### src/rtl/hazard_pkg.sv
// Shared constants for the pipeline hazard controller.
// Holds the FSM encodings, the NOP word and the legal stall/flush ranges.
package hazard_pkg;

  localparam logic [1:0] RUN      = 2'd0;
  localparam logic [1:0] LU_STALL = 2'd1;
  localparam logic [1:0] FLUSH    = 2'd2;
  localparam logic [1:0] FREEZE   = 2'd3;

  localparam logic [31:0] NOP = 32'h0;

  localparam int LOAD_LAT_MIN = 1;
  localparam int LOAD_LAT_MAX = 7;
  localparam int FLUSH_MIN    = 1;
  localparam int FLUSH_MAX    = 7;

  function automatic logic [2:0] clamp3(
    input int v,
    input int lo,
    input int hi
  );
    int r;
    r = (v < lo) ? lo : ((v > hi) ? hi : v);
    return 3'(r);
  endfunction

endpackage

### src/rtl/hazard_ctl_detect.sv
// Load-use comparator: EX load whose destination feeds an ID operand.
// Register 0 is deliberately not exempt.
module hazard_detect #(
  parameter int REG_ADDR_W = 5
) (
  input  logic [REG_ADDR_W-1:0] i_top_addr,
  input  logic                  i_top_used,
  input  logic [REG_ADDR_W-1:0] i_bot_addr,
  input  logic                  i_bot_used,
  input  logic [REG_ADDR_W-1:0] i_ex_dest,
  input  logic                  i_ex_load,
  output logic                  o_lu_hz
);

  logic w_top_hit;
  logic w_bot_hit;

  assign w_top_hit = i_top_used && (i_top_addr == i_ex_dest);
  assign w_bot_hit = i_bot_used && (i_bot_addr == i_ex_dest);
  assign o_lu_hz   = i_ex_load && (w_top_hit || w_bot_hit);

endmodule

### src/rtl/hazard_ctl.sv
// Pipeline hazard/sequencing FSM with freeze, redirect flush and
// load-use stall, plus a saturating stall-cycle counter.
module hazard_ctl
  import hazard_pkg::*;
#(
  parameter int REG_ADDR_W   = 5,
  parameter int LOAD_LAT     = 1,
  parameter int FLUSH_CYCLES = 2,
  parameter int PERF_W       = 16
) (
  input  logic                  clock,
  input  logic                  nreset,
  input  logic [REG_ADDR_W-1:0] id_top_addr,
  input  logic                  id_top_used,
  input  logic [REG_ADDR_W-1:0] id_bot_addr,
  input  logic                  id_bot_used,
  input  logic [REG_ADDR_W-1:0] ex_dest_addr,
  input  logic                  ex_is_load,
  input  logic                  ex_redirect,
  input  logic                  mem_busy,
  output logic                  pc_hold,
  output logic                  pc_redirect,
  output logic                  if_id_hold,
  output logic                  if_id_flush,
  output logic                  id_ex_bubble,
  output logic                  id_ex_hold,
  output logic                  ex_mem_hold,
  output logic                  mem_wb_bubble,
  output logic [1:0]            busy_state,
  output logic [PERF_W-1:0]     stall_cycles
);

  localparam logic [2:0] LL =
    clamp3(LOAD_LAT, LOAD_LAT_MIN, LOAD_LAT_MAX);
  localparam logic [2:0] FC =
    clamp3(FLUSH_CYCLES, FLUSH_MIN, FLUSH_MAX);

  logic [1:0]        r_state;
  logic [1:0]        r_ret;
  logic [2:0]        r_cnt;
  logic [PERF_W-1:0] r_stall;

  logic       w_lu_hz;
  logic [1:0] w_cur;
  logic [1:0] w_nstate;
  logic [1:0] w_nret;
  logic [2:0] w_ncnt;
  logic [7:0] w_ctl;

  hazard_detect #(
    .REG_ADDR_W(REG_ADDR_W)
  ) u_detect (
    .i_top_addr(id_top_addr),
    .i_top_used(id_top_used),
    .i_bot_addr(id_bot_addr),
    .i_bot_used(id_bot_used),
    .i_ex_dest (ex_dest_addr),
    .i_ex_load (ex_is_load),
    .o_lu_hz   (w_lu_hz)
  );

  // FREEZE resumes the state it interrupted once memory is ready.
  assign w_cur = (r_state == FREEZE) ? r_ret : r_state;

  // w_ctl: pc_hold, pc_redirect, if_id_hold, if_id_flush,
  //        id_ex_bubble, id_ex_hold, ex_mem_hold, mem_wb_bubble
  always_comb begin
    w_ctl    = 8'b0;
    w_nstate = r_state;
    w_nret   = r_ret;
    w_ncnt   = r_cnt;
    if (mem_busy) begin
      w_ctl    = 8'b1010_0111;
      w_nstate = FREEZE;
      if (r_state != FREEZE) w_nret = r_state;
    end else if (ex_redirect) begin
      w_ctl = 8'b0101_1000;
      if (FC > 3'd1) begin
        w_nstate = FLUSH;
        w_ncnt   = FC - 3'd1;
      end else begin
        w_nstate = RUN;
      end
    end else begin
      unique case (1'b1)
        (w_cur == LU_STALL): begin
          w_ctl    = 8'b1010_1000;
          w_ncnt   = r_cnt - 3'd1;
          w_nstate = (r_cnt <= 3'd1) ? RUN : LU_STALL;
        end
        (w_cur == FLUSH): begin
          w_ctl    = 8'b0001_1000;
          w_ncnt   = r_cnt - 3'd1;
          w_nstate = (r_cnt <= 3'd1) ? RUN : FLUSH;
        end
        default: begin
          w_nstate = RUN;
          if (w_lu_hz) begin
            w_ctl = 8'b1010_1000;
            if (LL > 3'd1) begin
              w_nstate = LU_STALL;
              w_ncnt   = LL - 3'd1;
            end
          end
        end
      endcase
    end
  end

  assign pc_hold       = nreset && w_ctl[7];
  assign pc_redirect   = nreset && w_ctl[6];
  assign if_id_hold    = nreset && w_ctl[5];
  assign if_id_flush   = nreset && w_ctl[4];
  assign id_ex_bubble  = nreset && w_ctl[3];
  assign id_ex_hold    = nreset && w_ctl[2];
  assign ex_mem_hold   = nreset && w_ctl[1];
  assign mem_wb_bubble = nreset && w_ctl[0];
  assign busy_state    = nreset ? r_state : RUN;
  assign stall_cycles  = r_stall;

  always_ff @(posedge clock) begin
    if (!nreset) begin
      r_state <= RUN;
      r_ret   <= RUN;
      r_cnt   <= 3'd0;
      r_stall <= '0;
    end else begin
      r_state <= w_nstate;
      r_ret   <= w_nret;
      r_cnt   <= w_ncnt;
      if (pc_hold && (r_stall != {PERF_W{1'b1}}))
        r_stall <= r_stall + 1'b1;
    end
  end

endmodule

### config.mk
export PLATFORM = ihp-sg13g2
export DESIGN_NAME = hazard_ctl
export DESIGN_NICKNAME = d
export VERILOG_FILES = /design/src/rtl/hazard_pkg.sv /design/src/rtl/hazard_ctl_detect.sv /design/src/rtl/hazard_ctl.sv
export SDC_FILE = /design/constraint.sdc
export NUM_CORES = 1
export LEC_CHECK = 0
export ABC_AREA = 1
export BUFFER_PORTS_ARGS = -buffer_cell sg13g2_buf_2
export CAP_MARGIN = 20
export CORE_UTILIZATION = 44
export CTS_CLUSTER_DIAMETER = 50
export DETAILED_ROUTE_END_ITERATION = 10
export GPL_ROUTABILITY_DRIVEN = 0
export PLACE_DENSITY_LB_ADDON = 0.2
export SLEW_MARGIN = 10
export SYNTH_ARGS = -nofsm -noshare
export SYNTH_HDL_FRONTEND = slang
export SYNTH_SLANG_ARGS = --single-unit
### constraint.sdc
create_clock -name clock -period 2.1 [get_ports clock]
set_clock_uncertainty 0.2 [all_clocks]
set_input_delay 0.63 -clock clock [delete_from_list [all_inputs] [get_ports clock]]
set_output_delay 0.63 -clock clock [all_outputs]
set_load 0.02 [all_outputs]
==> impl_metrics.tcl, run 1 <==
set metrics [dict create \
    cts_tree "done" \
    p_leak_nw 158 \
    tightestPinTransition_ns 0.205 \
    grtUsageTotal 0.0622 \
    area_growth_syn_to_layout_pct 34.7 \
    initial_core_util 0.467 \
    grt_pass1_wl_um 8890 \
    grt.overflow.total 0 \
    power_mw 0.976 \
    finalSetupViolCount 3 \
    hold_viol_final 0 \
    violations "negative setup slack" \
    io_pins 48 \
    grt_setup_unrepaired "yes" \
    post-cts-setup-buffers 0 \
    drt_first_pass_iters 4 \
    cts_buffers 5 \
    fin_util 0.628 \
    nWellTaps 0 \
    ys_ff_latch 23 \
    fmax_mhz 468 \
    slew_viol_final 0 \
    clk_path_buf_depth 2 \
    layout.nets 332 \
    h-tree-depth 2 \
    wire_per_inst_um 18.0 \
    yosys.cell_types.count 25 \
    cap_viol_max_count 0 \
    min_path_type "register to register" \
    hpwl_um 4420 \
    drv_fanout 0 \
    critPathArrivalTime_ns 1.31 \
    status "complete, but fails checks" \
    yosysWarnings 1 \
    rows 20 \
    ir_drop_uv 1520 \
    syn_area_sq_um 2790 \
    max_slew_margin 0.918 \
    ant_nets 0 \
    drt_first_iter_violations 62 \
    die_w_um 115 \
    coreArea_sq_um 5990 \
    clk_latency_ns 0.20 \
    final.period_utilization 1.02 \
    die-area_sq_um 13200 \
    period_needed_ns 2.14 \
    r2r_setup_slack_ns 0.34 \
    finalWorstSetupSlack_ns -0.0365 \
    drive_gt1_frac 0.259 \
    via_count 1515 \
    powerDensity_nw_per_um2 259 \
    finalWirelength_um 5570 \
    grt_pass1_vias 1598 \
    cp_max_fo 3 \
    synth-main-ff-cell "dfrbpq_1" \
    yosysSeqAreaShare 0.403 \
    end_kind "output pin" \
    syn_inst 224 \
    fp.dieH_um 115 \
    drc 0 \
    required_ns 1.27 \
    cts.sinks 23 \
    avgSynthCellArea_sq_um 12.5 \
    criticalPathCategory "input port to output pin" \
    grt_max_degree 9 \
    numPortBuffers 47 \
    path_clk_slew_ns 0.04 \
    vias_per_cell 4.90 \
    start_kind "input port" \
    antenna_found_initial 0 \
    root_buffer "buf_4" \
    diodes 0 \
]
## what timing repair did
action,CTS,global route
pin swaps,10,5
hold buffers,0,0
gates resized for setup,17,6
gates cloned,0,0
setup endpoints to repair,3,3
## metal layers
| metal | global-route usage | vias up | wire length (um) |
|---|---|---|---|
| Metal1 | - | 867 | - |
| Metal3 | 0.0985 | 20 | 2380 |
| Metal4 | 0 | 0 | 76 |
| Metal2 | 0.157 | 628 | 3110 |
| Metal5 | 0 | - | 0 |
## layout by cell type (no fill, tap or decap)
cell type	count
a21o_1	2
a21oi_1	15
a21oi_2	4
a221oi_1	1
a22oi_1	3
and2_1	1
buf_1	16
buf_16	2
buf_2	38
buf_4	5
buf_8	9
dfrbpq_1	23
inv_1	39
inv_2	1
inv_8	1
nand2_1	44
nand2_2	7
nand2b_1	1
nand3_1	13
nand4_1	3
nor2_1	22
nor2_2	10
nor2b_1	1
nor3_1	10
nor3_2	3
o21ai_1	5
tiehi	23
xnor2_1	1
xor2_1	6
## state kept, by name, indices dropped and copies added (netlist names)
signal	count
r_cnt	3
r_ret	2
r_state	2
stall_cycles	16
## final cells by class
type	instances	area, sq um
multi-input combinational	152	1400
timing repair buffer	65	764
clock buffer	5	72.6
inverter	40	232
tie	23	167
fill	337	2220
clock inverter	1	5.44
sequential	23	1130
## power breakdown
| group | total, mW | internal [mW] | switching [mW] |
|---|---|---|---|
| Clock | 0.183 | 0.0892 | 0.0942 |
| Combinational | 0.163 | 0.0753 | 0.0879 |
| Sequential | 0.630 | 0.619 | 0.0108 |
## final timing paths
path	depth (start not counted)	startpoint	to
worst max register to register	9	stall_cycles[0]$_SDFFE_PN0P_	stall_cycles[14]$_SDFFE_PN0P_
worst min register to register	2	r_ret[0]$_SDFFE_PN0P_	r_ret[0]$_SDFFE_PN0P_
worst min-delay path	2	r_ret[0]$_SDFFE_PN0P_	r_ret[0]$_SDFFE_PN0P_
worst max-delay path	9	id_top_addr[3]	pc_hold
## cell usage after synthesis, types with 3 or more instances
| cell type | count | area (sq um) |
|---|---|---|
| a21oi_1 | 16 | 145 |
| a21oi_2 | 3 | 43.5 |
| a22oi_1 | 3 | 32.5 |
| buf_1 | 6 | 43.5 |
| dfrbpq_1 | 23 | 1130 |
| inv_1 | 40 | 218 |
| nand2_1 | 47 | 341 |
| nand2_2 | 4 | 43.5 |
| nand3_1 | 13 | 118 |
| nand4_1 | 3 | 32.7 |
| nor2_1 | 25 | 181 |
| nor2_2 | 7 | 76.2 |
| nor3_1 | 11 | 99.8 |
| o21ai_1 | 5 | 45.4 |
| xor2_1 | 6 | 87.1 |
## through the flow
| stage | std cells | setup slack [ns] | instance area [sq um] | hold slack, ns | setup TNS (ns) |
|---|---|---|---|---|---|
| 6_report | 309 | -0.0365 | 3760 | 0.0952 | -0.0857 |
| 5_1_grt | 309 | -0.124 | 3760 | 0.118 | -0.338 |
| 4_1_cts | 309 | -0.0191 | 3680 | 0.100 | -0.0380 |
| 3_5_place_dp | 303 | -0.0410 | 3440 | 0.0876 | -0.117 |
| 3_3_place_gp | 303 | -0.0324 | 3440 | 0.0875 | -0.0908 |
| 2_1_floorplan | 246 | 0.00399 | 3000 | 0.0698 | 0 |
## logic make-up after synthesis
logic type      Yosys count  share of synthesized area
other cells               1                    0.00260
compound gates           30                      0.110
xor+xnor                  7                     0.0364
buf+inv                  48                      0.107
simple gates            115                      0.341
flops                    23                      0.403
## critical path: stages
cell     delay [ns]
buf_2          0.07
inv_2          0.04
nor2_1         0.04
nor3_2         0.09
nand3_1        0.09
nand2_1        0.06
nand3_1        0.10
nand2_2        0.09
buf_8          0.09
(Power assumes the default switching activity.)
==> run 2: changes to the inputs <==
--- a/config.mk
+++ b/config.mk
@@ -12,7 +12,7 @@
 export CTS_CLUSTER_DIAMETER = 50
 export DETAILED_ROUTE_END_ITERATION = 10
 export GPL_ROUTABILITY_DRIVEN = 0
-export PLACE_DENSITY_LB_ADDON = 0.2
+export PLACE_DENSITY = 0.69
 export SLEW_MARGIN = 10
 export SYNTH_ARGS = -nofsm -noshare
 export SYNTH_HDL_FRONTEND = slang
==> constraint.sdc (replaced) <==
create_clock -name clock -period 2.6 [get_ports clock]
set_clock_uncertainty 0.2 [all_clocks]
set_input_delay 0.78 -clock clock [delete_from_list [all_inputs] [get_ports clock]]
set_output_delay 0.78 -clock clock [all_outputs]
set_load 0.02 [all_outputs]
==> run 2 against run 1 <==
Net effect:
- the run now ends clean
- cell count is 2.6% lower
- critical path depth is the same
- combinational power fell by 34%
- critical endpoint is now if_id_hold
==> impl_metrics.tcl, run 2 (synthesis results as in run 1) <==
set metrics [dict create \
    antenna_found_initial 0 \
    required_ns 1.62 \
    most-common-layout-cells "47 x buf_2, 46 x nand2_1, 41 x inv_1" \
    path_cells "buf_2 > inv_1 > nor2_1 > nor3_1 > nand3_1 > nand2_1 > nand3_1 > nand2_2 > buf_2" \
    power_mw 0.766 \
    hold_ws_ns 0.0979 \
    fillCellCount 366 \
    largest_reg_flops 16 \
    final.period_utilization 0.951 \
    powerDensity_nw_per_um2 221 \
    path_clk_slew_ns 0.04 \
    criticalPathCategory "input port to output pin" \
    cp_max_fo 4 \
    drt_first_iter_violations 53 \
    start_kind "input port" \
    diodes 0 \
    grt_pass1_vias 1599 \
    cp_num_buf_inv 3 \
    initial_core_util 0.467 \
    period_needed_ns 2.47 \
    grtUsageTotal 0.0587 \
    drt_first_pass_iters 4 \
    cpPeakStageDelay_ns 0.11 \
    max_slew_margin 0.908 \
    cts_tree "done" \
    wire_per_inst_um 17.0 \
    fmax_mhz 404 \
    cp_slowest_cell "nand3_1" \
    finalWirelength_um 5110 \
    critPathArrivalTime_ns 1.49 \
    slew_viol_final 0 \
    area_growth_syn_to_layout_pct 23.8 \
    post-cts-setup-buffers 0 \
    end_kind "output pin" \
    numPortBuffers 47 \
    dp.cells 295 \
    vias_per_cell 4.90 \
    final_area_sq_um 3460 \
    h-tree-depth 2 \
    ir_drop_uv 1550 \
    min_path_type "register to register" \
    die-area_sq_um 13200 \
    tightestPinTransition_ns 0.230 \
    clk_path_buf_depth 2 \
    fp.dieH_um 115 \
    cts_buffers 5 \
    finalSetupViolCount 0 \
    coreArea_sq_um 5990 \
    root_buffer "buf_4" \
    status "finished clean" \
    wl_metal2_um 2720 \
    layout.nets 324 \
    final_common_cell "buf_2" \
    finalNonFillerCells 301 \
    timing.setup.tns_ns 0 \
    placed_cell_area_sq_um 3380 \
    cap_viol_max_count 0 \
    holdBufCountCts 0 \
    dr_wl_metal3_um 2310 \
    rows 20 \
    top_layer "Metal4" \
    clk_latency_ns 0.19 \
    via_count 1474 \
    p_leak_nw 167 \
    drive_gt1_frac 0.233 \
    hpwl_um 4260 \
    drv_fanout 0 \
    cts.sinks 23 \
    drc 0 \
    grt_max_degree 9 \
    grt.overflow.total 0 \
    io_pins 48 \
    nWellTaps 0 \
    cp_top_family "simple AND/OR/NAND/NOR gates" \
    ant_nets 0 \
    die_w_um 115 \
    grt_setup_unrepaired "no" \
    wl_metal4_um 75 \
    hold_viol_final 0 \
    grt_pass1_wl_um 8580 \
]
## run 2: changes by cell type in the layout (fill, tap and decap cells not counted), moves of 2 or more
cell / previous run / this run
inv_1: 39 / 41
nand2_2: 7 / 5
buf_16: 2 / 0
nor2_2: 10 / 7
buf_1: 16 / 9
buf_2: 38 / 47
nor2_1: 22 / 25
buf_8: 9 / 0
nand2_1: 44 / 46
## run 2: worst min-delay path, stage by stage (launching register included)
cell	delay, ns
dfrbpq_1	0.19
inv_1	0.03
a22oi_1	0.05
## run 2: metal layers
| metal | track usage | vias up |
|---|---|---|
| Metal1 | - | 853 |
| Metal2 | 0.140 | 602 |
| Metal3 | 0.0997 | 19 |
| Metal4 | 0 | 0 |
| Metal5 | 0 | - |
## run 2: per-stage QoR
stage,setup WS [ns],util
after detailed placement,0.101,0.564
after global placement,0.125,0.564
after CTS,0.0963,0.577
after global routing,0.0199,0.578
final,0.126,0.578
after floorplan,0.0371,-
## run 2: layout make-up
class / instances / area, sq um / share of cell area
timing repair buffer: 57 / 506 / 0.146
clock inverter: 1 / 5.44 / 0.00157
multi-input combinational: 152 / 1360 / 0.394
inverter: 40 / 218 / 0.0629
sequential: 23 / 1130 / 0.326
clock buffer: 5 / 72.6 / 0.0210
tie: 23 / 167 / 0.0482
## run 2: path summary, 6_finish.rpt
kind              cells after the start  slack, ns                           end                          from
setup / recovery                      9       0.13                    if_id_hold               ex_dest_addr[1]
hold / removal                        2        0.1         r_ret[0]$_SDFFE_PN0P_         r_ret[0]$_SDFFE_PN0P_
setup reg to reg                     11       0.58  stall_cycles[8]$_SDFFE_PN0P_  stall_cycles[0]$_SDFFE_PN0P_
hold reg to reg                       2        0.1         r_ret[0]$_SDFFE_PN0P_         r_ret[0]$_SDFFE_PN0P_
## run 2: where the power goes
part           switching [mW]  internal, mW
combinational          0.0649        0.0431
sequential            0.00870         0.500
clock                  0.0777        0.0721
total                   0.151         0.615
## run 2: repair_timing
action	in CTS	in global routing
endpoints found under the setup margin	0	1
gates resized for setup	0	1
endpoints found under the hold margin	0	0
==> run 3: changes to the inputs <==
==> constraint.sdc (replaced) <==
create_clock -name clock -period 3.2 [get_ports clock]
set_clock_uncertainty 0.2 [all_clocks]
set_input_delay 0.96 -clock clock [delete_from_list [all_inputs] [get_ports clock]]
set_output_delay 0.96 -clock clock [all_outputs]
set_load 0.02 [all_outputs]
==> run 3 against run 2 <==
Net effect:
- register-to-register slack better by 0.50 ns
- highest routed layer unchanged
- power down 19%
- critical path depth unchanged
- cell count down 1.0%
- core utilization down 0.55 points
- largest power group unchanged
- global-route usage down 0.14 points
- sequential power down 19%
- sequential share of layout area up 0.31 points
- via count down 1.6%
- worst hold slack worse by 0.00086 ns
- non-clock buffer count down 3
- routed wire length about the same
==> impl_metrics.tcl, run 3 (synthesis results as in run 1) <==
set metrics [dict create \
    status "finished clean" \
    grt.overflow.total 0 \
    ir_drop_uv 1470 \
    initial_core_util 0.467 \
    root_buffer "buf_4" \
    grtUsageTotal 0.0573 \
    min_path_type "register to register" \
    path_clk_slew_ns 0.04 \
    h-tree-depth 2 \
    rows 20 \
    drc 0 \
    via_count 1451 \
    wire_per_inst_um 17.1 \
    finalNonFillerCells 298 \
    antenna_found_initial 0 \
    fmax_mhz 351 \
    fillCellCount 366 \
    tightestPinTransition_ns 0.342 \
    ff_latch_area_sq_um 1130 \
    grt_pass1_wl_um 8320 \
    path_cells "buf_2 > inv_1 > nor2_1 > nor3_1 > nand3_1 > nand2_1 > nand3_1 > nand2_1 > buf_2" \
    die-area_sq_um 13200 \
    final.period_utilization 0.889 \
    post-cts-setup-buffers 0 \
    cp_max_fo 4 \
    criticalPathCategory "input port to output pin" \
    nWellTaps 0 \
    start_kind "input port" \
    drive_gt1_frac 0.228 \
    layout.nets 321 \
    cts_tree "done" \
    finalWirelength_um 5110 \
    period_needed_ns 2.85 \
    drt_first_pass_iters 4 \
    dp.cells 292 \
    cap_viol_max_count 0 \
    cp_top_family "simple AND/OR/NAND/NOR gates" \
    vias_per_cell 4.87 \
    grt_setup_unrepaired "no" \
    cpPeakStageDelay_ns 0.13 \
    multi_input_area_sq_um 1360 \
    clk_path_buf_depth 2 \
    area_growth_syn_to_layout_pct 22.7 \
    most-common-layout-cells "47 x nand2_1, 47 x buf_2, 41 x inv_1" \
    hpwl_um 4250 \
    holdBufCountCts 0 \
    critPathArrivalTime_ns 1.69 \
    max_slew_margin 0.863 \
    end_kind "output pin" \
    cp_slowest_cell "buf_2" \
    dp_slack_ns 0.343 \
    fp.dieH_um 115 \
    grt_max_degree 9 \
    grt_pass1_vias 1494 \
    largest_reg_flops 16 \
    finalSetupViolCount 0 \
    slew_viol_final 0 \
    power_mw 0.622 \
    required_ns 2.04 \
    drv_fanout 0 \
    die_w_um 115 \
    cp_num_buf_inv 3 \
    p_leak_nw 170 \
    cts.sinks 23 \
    coreArea_sq_um 5990 \
    cts_resized 0 \
    clk_latency_ns 0.19 \
    numPortBuffers 47 \
    fin_util 0.572 \
    drt_first_iter_violations 49 \
    timing.setup.tns_ns 0 \
    diodes 0 \
    cts_buffers 5 \
    ant_nets 0 \
    powerDensity_nw_per_um2 181 \
    finalWorstSetupSlack_ns 0.355 \
    hold_viol_final 0 \
    io_pins 48 \
]
[run 3: cell types whose count changed in the layout (fill, tap and decap cells not counted)]
cell	change
nand2_2	-1
buf_4	-1
buf_1	-2
nand2_1	+1
[run 3: worst paths after layout]
check                               startpoint                           end  slack [ns]  depth (start not counted)
setup reg to reg  stall_cycles[0]$_SDFFE_PN0P_  stall_cycles[6]$_SDFFE_PN0P_        1.08                         10
setup / recovery               ex_dest_addr[1]                       pc_hold        0.35                          9
hold reg to reg          r_ret[0]$_SDFFE_PN0P_         r_ret[0]$_SDFFE_PN0P_         0.1                          2
hold / removal           r_ret[0]$_SDFFE_PN0P_         r_ret[0]$_SDFFE_PN0P_         0.1                          2
[run 3: routing by layer]
| layer | vias to the layer above | GRT usage | routed length, um |
|---|---|---|---|
| Metal1 | 844 | - | - |
| Metal3 | 18 | 0.0940 | 2280 |
| Metal5 | - | 0 | 0 |
| Metal4 | 0 | 0 | 66 |
| Metal2 | 589 | 0.140 | 2760 |
[run 3: layout make-up]
class,instances,share of cell area
multi-input combinational,152,0.397
sequential,23,0.329
tie,23,0.0487
inverter,40,0.0635
clock buffer,5,0.0212
timing repair buffer,54,0.139
clock inverter,1,0.00159
[run 3: worst min-delay path, cell delays in order (launching register included)]
cell	delay [ns]
dfrbpq_1	0.19
inv_1	0.03
a22oi_1	0.05
[run 3: metrics by stage]
step,hold slack (ns),cell area (sq um)
2_1_floorplan,0.0698,2950
4_1_cts,0.100,3430
3_5_place_dp,0.0871,3350
6_report,0.0970,3430
5_1_grt,0.118,3430
3_3_place_gp,0.0824,3350
[run 3: where the power goes]
group | internal, mW | switching [mW]
Sequential | 0.406 | 0.00749
Clock | 0.0586 | 0.0628
Combinational | 0.0338 | 0.0530
